### src/rtl/usb_rx_frontend_if.sv
// Pin and decoded-output bundle for the USB receive front end.
// The pin driver owns dp/dm; the front end owns everything it reports.
interface usb_rx_frontend_if;
  logic       dp_i;
  logic       dm_i;
  logic [1:0] line_state_o;
  logic       bit_strobe_o;
  logic [1:0] rx_state_o;
  logic       eop_o;
  logic       bus_reset_o;

  modport master (
    output dp_i, dm_i,
    input  line_state_o, bit_strobe_o, rx_state_o, eop_o, bus_reset_o
  );

  modport slave (
    input  dp_i, dm_i,
    output line_state_o, bit_strobe_o, rx_state_o, eop_o, bus_reset_o
  );
endinterface

### src/rtl/usb_rx_frontend.sv
// USB receive front end: pin synchroniser, glitch filter, 4-phase DPLL,
// end-of-packet and bus-reset detection. clk_i runs at 4x the bit rate.
module usb_rx_frontend #(
  parameter bit          USB_FULL_SPEED = 1'b1,
  parameter int unsigned RESET_CYCLES   = 120
) (
  input  logic              clk_i,
  input  logic              rst_i,
  usb_rx_frontend_if.slave  bus
);

  typedef enum logic [1:0] {
    LS_SE0 = 2'b00,
    LS_J   = 2'b01,
    LS_K   = 2'b10,
    LS_SE1 = 2'b11
  } line_t;

  localparam int unsigned     CW     = $clog2(RESET_CYCLES + 1);
  localparam logic [CW-1:0]   RC_MAX = CW'(RESET_CYCLES);

  line_t          dec;
  line_t          s1_q, s2_q, s3_q;
  line_t          filt_q, filt_d;
  line_t          rx_q, rx_d;
  logic [1:0]     phase_q, phase_d;
  logic           strobe_q, strobe_d;
  logic           eop_q, eop_d;
  logic           se0_seen_q, se0_seen_d;
  logic [CW-1:0]  cnt_q, cnt_d;
  logic           bus_reset_q, bus_reset_d;
  logic           line_edge;

  // J/K pin polarity swaps between full and low speed.
  always_comb begin
    dec = LS_SE1;
    unique case ({bus.dp_i, bus.dm_i})
      2'b00:   dec = LS_SE0;
      2'b10:   dec = USB_FULL_SPEED ? LS_J : LS_K;
      2'b01:   dec = USB_FULL_SPEED ? LS_K : LS_J;
      default: dec = LS_SE1;
    endcase
  end

  always_comb begin
    filt_d     = (s2_q == s3_q) ? s2_q : filt_q;
    line_edge  = (filt_d != filt_q);
    phase_d    = line_edge ? '0 : phase_q + 2'd1;
    strobe_d   = (phase_d == 2'd2);
    rx_d       = strobe_d ? filt_d : rx_q;
    eop_d      = strobe_d && (filt_d == LS_J) && se0_seen_q;
    se0_seen_d = strobe_d ? (filt_d == LS_SE0) : se0_seen_q;

    if (filt_d != LS_SE0)
      cnt_d = '0;
    else if (cnt_q == RC_MAX)
      cnt_d = cnt_q;
    else
      cnt_d = cnt_q + CW'(1);
    bus_reset_d = (cnt_d == RC_MAX);
  end

  always_ff @(posedge clk_i or posedge rst_i) begin
    if (rst_i) begin
      s1_q        <= LS_J;
      s2_q        <= LS_J;
      s3_q        <= LS_J;
      filt_q      <= LS_J;
      phase_q     <= '0;
      strobe_q    <= 1'b0;
      rx_q        <= LS_J;
      eop_q       <= 1'b0;
      se0_seen_q  <= 1'b0;
      cnt_q       <= '0;
      bus_reset_q <= 1'b0;
    end else begin
      s1_q        <= dec;
      s2_q        <= s1_q;
      s3_q        <= s2_q;
      filt_q      <= filt_d;
      phase_q     <= phase_d;
      strobe_q    <= strobe_d;
      rx_q        <= rx_d;
      eop_q       <= eop_d;
      se0_seen_q  <= se0_seen_d;
      cnt_q       <= cnt_d;
      bus_reset_q <= bus_reset_d;
    end
  end

  assign bus.line_state_o = filt_q;
  assign bus.bit_strobe_o = strobe_q;
  assign bus.rx_state_o   = rx_q;
  assign bus.eop_o        = eop_q;
  assign bus.bus_reset_o  = bus_reset_q;

endmodule
### src/flat_wrapper.sv
// flat-port wrapper written by rule: the top's interface ports become plain ports
module usb_rx_frontend_flat 
#(
  parameter bit          USB_FULL_SPEED = 1'b1,
  parameter int unsigned RESET_CYCLES   = 120
)
  (clk_i, rst_i, bus_dp_i, bus_dm_i, bus_line_state_o, bus_bit_strobe_o, bus_rx_state_o, bus_eop_o, bus_bus_reset_o);
  usb_rx_frontend_if bus_i ();
  input  logic clk_i;
  input  logic rst_i;
  input wire logic [$bits(bus_i.dp_i)-1:0] bus_dp_i;
  input wire logic [$bits(bus_i.dm_i)-1:0] bus_dm_i;
  output wire logic [$bits(bus_i.line_state_o)-1:0] bus_line_state_o;
  output wire logic [$bits(bus_i.bit_strobe_o)-1:0] bus_bit_strobe_o;
  output wire logic [$bits(bus_i.rx_state_o)-1:0] bus_rx_state_o;
  output wire logic [$bits(bus_i.eop_o)-1:0] bus_eop_o;
  output wire logic [$bits(bus_i.bus_reset_o)-1:0] bus_bus_reset_o;
  assign bus_i.dp_i = bus_dp_i;
  assign bus_i.dm_i = bus_dm_i;
  assign bus_line_state_o = bus_i.line_state_o;
  assign bus_bit_strobe_o = bus_i.bit_strobe_o;
  assign bus_rx_state_o = bus_i.rx_state_o;
  assign bus_eop_o = bus_i.eop_o;
  assign bus_bus_reset_o = bus_i.bus_reset_o;
  usb_rx_frontend #(.USB_FULL_SPEED(USB_FULL_SPEED), .RESET_CYCLES(RESET_CYCLES)) u_core (.clk_i(clk_i), .rst_i(rst_i), .bus(bus_i));
endmodule
### config.mk
export PLATFORM = asap7
export DESIGN_NAME = usb_rx_frontend_flat
export DESIGN_NICKNAME = d
export VERILOG_FILES = /design/src/rtl/usb_rx_frontend_if.sv /design/src/rtl/usb_rx_frontend.sv /design/src/flat_wrapper.sv
export SDC_FILE = /design/constraint.sdc
export NUM_CORES = 1
export LEC_CHECK = 0
export BUFFER_PORTS_ARGS = -buffer_cell BUFx2_ASAP7_75t_R
export CORE_MARGIN = 1.5
export CORE_UTILIZATION = 58
export CORNER = TC
export DETAILED_ROUTE_END_ITERATION = 10
export PLACE_DENSITY_LB_ADDON = 0.12
export REMOVE_ABC_BUFFERS = 1
export SYNTH_ARGS = -nofsm -noshare
export SYNTH_HDL_FRONTEND = slang
export SYNTH_SLANG_ARGS = --single-unit
### constraint.sdc
# times in ps, capacitances in fF
create_clock -name clk_i -period 350 [get_ports clk_i]
set_input_delay 0 -clock clk_i [delete_from_list [all_inputs] [get_ports clk_i]]
set_output_delay 0 -clock clk_i [all_outputs]
set_load 2 [all_outputs]
; ---- Word level (Yosys, flattened, before mapping)
; Cells that the tools add are included.
[word_totals]
out_inout_bits = 7
word_cells = 31
regBits = 23
in_bits = 4
[classes]
addsub = 2
mux = 5
reduce_logical = 5
eq_ne = 8
[ops]
columns = cell, count
row1 = equality test 7 bit (second input constant), 2
row2 = 2-to-1 mux 7 bit, 2
row3 = adder 7 x 1 -> 7 bit (second input constant), 1
row4 = one-hot mux 2 bit (3 select lines), 1
row5 = equality test 2 x 1 -> 1 bit (second input constant), 2
row6 = equality test 2 bit (second input constant), 2
row7 = logical NOT 2 bit, 2
row8 = 2-to-1 mux 2 bit, 2
row9 = adder 2 x 1 -> 2 bit (second input constant), 1
row10 = equality test 2 bit, 1
row11 = logical AND 1 bit, 2
row12 = != test 2 bit, 1
row13 = nonzero test 2 bit, 1

; ---- Logic depth before layout (Yosys ltp)
; Gate-level depths: netlist (run 1).
[logic_depth]
ltp_word = 7
ltp_mapped = 6
depth_no_buf = 5

; ---- Worst setup path after synthesis (run 1)
; No wires, ideal clock.
[synth_path]
kind = flip-flop to flip-flop
startpoint = register u_core.s3_q[0]
endpoint = register u_core.eop_q, in the netlist u_core.bus.eop_o
n_path_buf = 1
setup_slack_ps = 82.7
setup_time_ps = 21.8
stages_incl_launch_ff = 7
synth_period_minus_slack_ps = 267.3
t_arrival_ps = 245.5
required_ps = 328.2
path_cell_list = DFFASRHQNx1 -> XNOR2x1 -> OA211x2 -> BUFx6f -> OR2x6 -> INVx6 -> AND4x2
[synth_via]
elab_chain_cells = 7
word_cells_on_any_way = 8
cone_classes = eq/ne: 4 / mux: 2 / reduce/logical: 2
[synth_rtl]
columns = item, line_no
row1 = "start, declared", usb_rx_frontend.sv:23  ; line_t s1_q, s2_q, s3_q;
row2 = "start signal, assigned", usb_rx_frontend.sv:79  ; s3_q <= s2_q;
row3 = equality test 2 bit, usb_rx_frontend.sv:46  ; filt_d = (s2_q == s3_q) ? s2_q : filt_q;
row4 = 2-to-1 mux 2 bit, usb_rx_frontend.sv:46
row5 = != test 2 bit, usb_rx_frontend.sv:47  ; line_edge = (filt_d != filt_q);
row6 = 2-to-1 mux 2 bit, usb_rx_frontend.sv:48  ; phase_d = line_edge ? '0 : phase_q + 2'd1;
row7 = equality test 2 bit, usb_rx_frontend.sv:49  ; strobe_d = (phase_d == 2'd2);
row8 = net u_core.strobe_d, usb_rx_frontend.sv:27  ; logic strobe_q, strobe_d;
row9 = logical AND 1 bit (2 in a row), usb_rx_frontend.sv:51  ; eop_d = strobe_d && (filt_d == LS_J) && se0_seen_q;
row10 = net u_core.eop_d, usb_rx_frontend.sv:28  ; logic eop_q, eop_d;
row11 = "end signal, assigned", usb_rx_frontend.sv:84  ; eop_q <= eop_d;
row12 = "end, declared", usb_rx_frontend.sv:28
; The timed path passes the listed nets, and every way through them passes these cells.
; A chain may end at the register's enable or synchronous reset.

; ---- Worst setup path in the final report (run 1)
; Same ends and word-level chain as after synthesis.

==> results of run 1 <==
layer usage:
layer	track usage, %	vias to the layer above
M1	-	373
M2	9.592	512
M3	9.886	45
M4	1.574	10
M5	1.845	0
M6	0	0
M7	0	-
flip-flops by register name, summed over array words and instances (netlist names):
signal	flops
u_core.bus.bus_reset_o	1
u_core.bus.bit_strobe_o	1
u_core.bus.line_state_o	2
u_core.bus.eop_o	1
u_core.bus.rx_state_o	2
u_core.s2_q	2
u_core.se0_seen_q	1
u_core.cnt_q	7
u_core.phase_q	2
u_core.s3_q	2
u_core.s1_q	2
power by group through the flow:
stage               registers [mW]  clock network (mW)  logic (mW)
floorplan                   0.0877                   0      0.0504
global placement            0.0879                   0      0.0618
detailed placement          0.0882                   0      0.0627
CTS                         0.0859              0.0352      0.0647
global route                0.0869              0.0383      0.0678
finish                      0.0858              0.0347      0.0640
worst paths after layout:
check / startpoint / end / slack, ps / cells after the start
hold reg to reg: u_core.s1_q[1] / u_core.s2_q[1] / 44 / 1
hold / removal: rst_i / u_core.s1_q[1] / 10 / 3
setup reg to reg: u_core.s3_q[0] / u_core.bus.eop_o / 69 / 5
setup / recovery: u_core.s3_q[0] / u_core.bus.eop_o / 69 / 5
max in group asynchronous: rst_i / u_core.bus.rx_state_o[0] / 253 / 3
min in group clk_i: bus_dp_i / u_core.s1_q[0] / 11 / 5
synthesized netlist by cell type (2+ instances only):
master,number
DFFASRHQNx1,23
INVx1,17
NAND2x1,7
AND3x1,5
AND2x2,4
AO21x1,4
BUFx2,4
OA21x2,4
OAI21x1,4
XOR2x2,4
NOR2x1,3
AO32x1,2
OR3x1,2
XNOR2x1,2
tightest hold or removal path, cell delays in order:
cell	delay, ps
BUFx2	15
BUFx2	17
INVx1	76
layout make-up:
| type | count | share of cell area [%] |
|---|---|---|
| multi-input combinational | 53 | 30.30 |
| clock buffer | 3 | 1.136 |
| tie | 23 | 5.227 |
| clock inverter | 1 | 0.4545 |
| sequential | 23 | 45.30 |
| timing repair buffer | 20 | 7.652 |
| inverter | 18 | 4.470 |
| tap | 36 | 5.455 |
metrics by stage:
step                      setup slack [ps]  cells  total power, mW  util (%)  cell area [um^2]
after CTS                            70.50    177           0.1858     76.39             19.25
after global routing                 62.62    177           0.1930     76.39             19.25
after detailed placement             78.05    164           0.1509     72.57             18.28
final                                69.42    177           0.1845     76.39             19.25
after floorplan                      87.40    117           0.1380         -             16.42
after global placement               79.38    164           0.1496     72.57             18.28
cell families after synthesis:
kind of cell / share of synthesized area, %
AO/OA/AOI/OAI: 13.49
XOR/XNOR: 7.248
buffers and inverters: 8.165
flip-flops: 54.86
other: 0.2752
AND/OR/NAND/NOR: 15.96
repair_timing:
| action | CTS | global route |
|---|---|---|
| hold buffers | 9 | 0 |
| setup buffers | 0 | 0 |
| endpoints found under the setup margin | 0 | 0 |
| hold endpoints to repair | 20 | 0 |
| gates resized for setup | 0 | 0 |
==> qor.txt, run 1 <==
Number of global-route vias before repair: 925
Most frequent cells in the layout: 23 x DFFASRHQNx1, 23 x TIEHIx1, 22 x BUFx2
Slowest CP cell: DFFASRHQNx1
CTS Sinks: 23
Crit share post-route: 80.17%
Crit-path cells: XNOR2x1, OA211x2, OR2x6, INVx6, AND4x2
Global-route wire length before repair: 408 um
Final Max Slew Viols: 0
WL final: 233 um
Status: finished clean
Post-route setup TNS: 0 ps
Post-DP HPWL: 171.5 um
CP startpoint kind: register
Clock Tree Root: BUFx2
M3 wire len: 124 um
Sw frac: 35.98%
Vias per cell: 5.311
FILL cells: 126
Synth cell types: 29
Area leader, netlist: DFFASRHQNx1
Power share of the clock group: 18.8%
Post-Syn Area: 15.89 um^2
Initial Utilization: 63.08%
Least-Margin Pin Slew: 206.2 ps
Max-slew headroom: 35.56%
GR Overflow Total: 0
Hold Violations, Final: 0
CP Data Required Time: 383 ps
Flops & latches, synth: 23
I/O Buffers: 10
Syn avg cell area: 0.1589 um^2
LEAKAGE: 11.70 nW
Worst-path clk slew: 41 ps
Sequential share of power: 46.5%
Crit path time final: 280.6 ps
Core area: 25.19 um^2
Largest net degree at the start of global routing: 24
Layout Nets: 146
Full die area: 67.80 um^2
Clock Tree Buf Depth: 2
Synth Warn #: 1
Cell count after synthesis: 100
H-tree depth: 1
Sw power: 66.39 uW
CP arrival: 313 ps
Worst-Skew Late Latency: 50 ps
Path type of the worst min-delay path: in -> async
I/O pins: 11
Max incr delay on CP: 88 ps
Maximum VDD drop: 5732 uV
Horiz. Die Dim: 8.234 um
Routed vias: 940
Crit path buf inv count: 1
GP Congestion: 0.5001
Ys async rst share: 100.0%
Synth area leaders: DFFASRHQNx1 55%, INVx1 4.7%, XOR2x2 4.0%, NAND2x1 3.9%, OAI21x1 2.9%
CTS buffer count: 3
Yosys top cell area share: 54.86%
Critical path class: reg -> reg
Fraction of layout cells with a size suffix above 1: 29.79%
CP Capture Type: register
Routed WL per cell: 1.316 um
RSZ-0062 raised after global routing: no
CTS tree: done
Internal power: 118.1 uW
Sequential fraction of the synthesis area: 54.86%
1st-pass router iterations: 2
Antenna Nets Post-Route: 0
Fin Hold WS: 10.23 ps
CP delay by family, top: flip-flops
Die H: 8.234 um
Gr usage total: 4.702%
Routed wl M4: 19 um
Crit-path max FO: 6
P&R area growth vs syn: 21.10%
PD cells: 9588 nW/um^2
Length of routed wiring on M2: 82 um
Combinational Power Share: 34.7%
Number of diodes: 0
Worst clock skew: 4.994 ps
Residual DRC count: 0
FF+latch area: 8.719 um^2
Synth Flop Type: DFFASRHQNx1
Max Cap Viol: 0
DR top layer: M5
Max Clock Freq: 3564 MHz
Num rows: 18
Starting DRC count in detailed routing: 18
Setup Viol. Count Final: 0
Multi-input logic area: 5.832 um^2
(Power assumes the default switching activity.)
==> inputs of run 2 (changes only) <==
==> constraint.sdc (replaced) <==
# times in ps, capacitances in fF
create_clock -name clk_i -period 280 [get_ports clk_i]
set_input_delay 0 -clock clk_i [delete_from_list [all_inputs] [get_ports clk_i]]
set_output_delay 0 -clock clk_i [all_outputs]
set_load 2 [all_outputs]
==> qor.txt, run 2 (synthesis gave the netlist of run 1 again) <==
Status: finished clean
Critical path class: reg -> reg
CTS buffer count: 3
Clock Tree Root: BUFx2
Worst-Skew Late Latency: 49 ps
Worst-path clk slew: 37 ps
H-tree depth: 1
I/O pins: 11
Crit path time final: 260.9 ps
Clock Tree Buf Depth: 2
Full die area: 67.80 um^2
Die H: 8.234 um
FF+latch area: 8.719 um^2
CP arrival: 293 ps
Largest Register: u_core.cnt_q
Num rows: 18
Residual DRC count: 0
Crit-path cells: XNOR2x1, OA211x2, OR2x6, INVx6, AND4x2
Placed Instances: 168
Layout Nets: 151
Routed WL per cell: 1.363 um
CP Capture Type: register
Number of diodes: 0
Max-slew headroom: 52.38%
RSZ-0062 raised after global routing: no
Least-Margin Pin Slew: 152.4 ps
P&R area growth vs syn: 24.50%
Crit path buf inv count: 1
Global-route wire length before repair: 413 um
Slowest CP cell: DFFASRHQNx1
Most frequent cells in the layout: 23 x BUFx2, 23 x DFFASRHQNx1, 23 x TIEHIx1
Hold Violations, Final: 0
Max incr delay on CP: 86 ps
Largest net degree at the start of global routing: 18
Tot Pwr: 244.1 uW
CTS tree: done
Fraction of layout cells with a size suffix above 1: 32.19%
Gr usage total: 4.692%
DR top layer: M5
Worst clock skew: 4.905 ps
GP Congestion: 0.5107
CP delay by family, top: flip-flops
Hold_sp: bus_dp_i
Multi-input logic area: 5.832 um^2
Max reg flops: 7
Non-filler cells, final: 182
Final Max Slew Viols: 0
PD cells: 12340 nW/um^2
I/O Buffers: 10
Antenna Nets Post-Route: 0
Crit share post-route: 93.18%
CP Launch Point: u_core.s3_q[0]
Maximum VDD drop: 8090 uV
GR Overflow Total: 0
Length of routed wiring on M2: 79 um
Horiz. Die Dim: 8.234 um
Path type of the worst min-delay path: in -> reg
LEAKAGE: 12.63 nW
Vias per cell: 5.462
Crit-path max FO: 5
PostCTS Resize Cnt: 0
Routed vias: 994
1st-pass router iterations: 2
Post-route setup TNS: 0 ps
Routed wl M4: 28 um
Initial Utilization: 63.08%
Core area: 25.19 um^2
Setup Viol. Count Final: 0
M3 wire len: 132 um
WL final: 248 um
Starting DRC count in detailed routing: 16
Worst R2R Start: u_core.s3_q[0]
CP startpoint kind: register
CTS Sinks: 23
Max Clock Freq: 3833 MHz
Number of global-route vias before repair: 951
FILL cells: 104
Post-DP HPWL: 174.7 um
Max Cap Viol: 0
CP Data Required Time: 312 ps
run 2: changes by cell type in the layout (fill, tap and decap cells not counted), sizes merged:
cell  delta
BUF      +6
INV      -1
run 2: final timing paths:
path                                          end  slack, ps  cells past startpoint
setup / recovery                 u_core.bus.eop_o         19                      5
hold / removal                     u_core.s1_q[0]         15                      5
setup reg to reg                 u_core.bus.eop_o         19                      5
hold reg to reg                    u_core.s2_q[0]         47                      1
max in group asynchronous  u_core.bus.bus_reset_o        180                      5
min in group asynchronous         u_core.cnt_q[4]         15                      4
run 2: per-stage QoR:
stage	util [%]	hold WS, ps	setup WS [ps]	area [um^2]
after floorplan	-	-10.38	17.40	16.42
after global placement	73.96	5.507	28.00	18.63
after detailed placement	73.96	5.506	24.11	18.63
after CTS	78.53	13.06	20.52	19.79
after global routing	78.53	13.49	15.79	19.79
final	78.53	14.53	19.10	19.79
run 2: timing repair:
action,in CTS,in global routing
setup buffers,0,0
hold endpoints to repair,13,0
hold buffers,10,0
run 2: worst register-to-register path, delay by kind of cell, from the launching register on:
kind	cells	stage delay [ps]
AOI/OAI and AO/OA	1	47
xor gates and xnor gates	1	40
buffers and inverters	1	9
DFF	1	86
and+or+nand+nor	2	64
run 2: final cells by class:
cell class / instances / share of cell area (%)
sequential: 23 / 44.07
clock buffer: 4 / 2.137
timing repair buffer: 25 / 9.580
tap: 36 / 5.306
tie: 23 / 5.085
inverter: 18 / 4.348
multi-input combinational: 53 / 29.48
run 2: power by group:
part           internal [mW]  switching [mW]  total [mW]
sequential            0.0953          0.0117       0.107
clock                 0.0260          0.0285      0.0545
combinational         0.0408          0.0418      0.0826
run 2: layer usage:
metal,up-vias,track usage [%]
M7,-,0
M5,0,1.353
M3,58,9.886
M6,0,0
M2,546,9.322
M1,383,-
M4,7,2.300
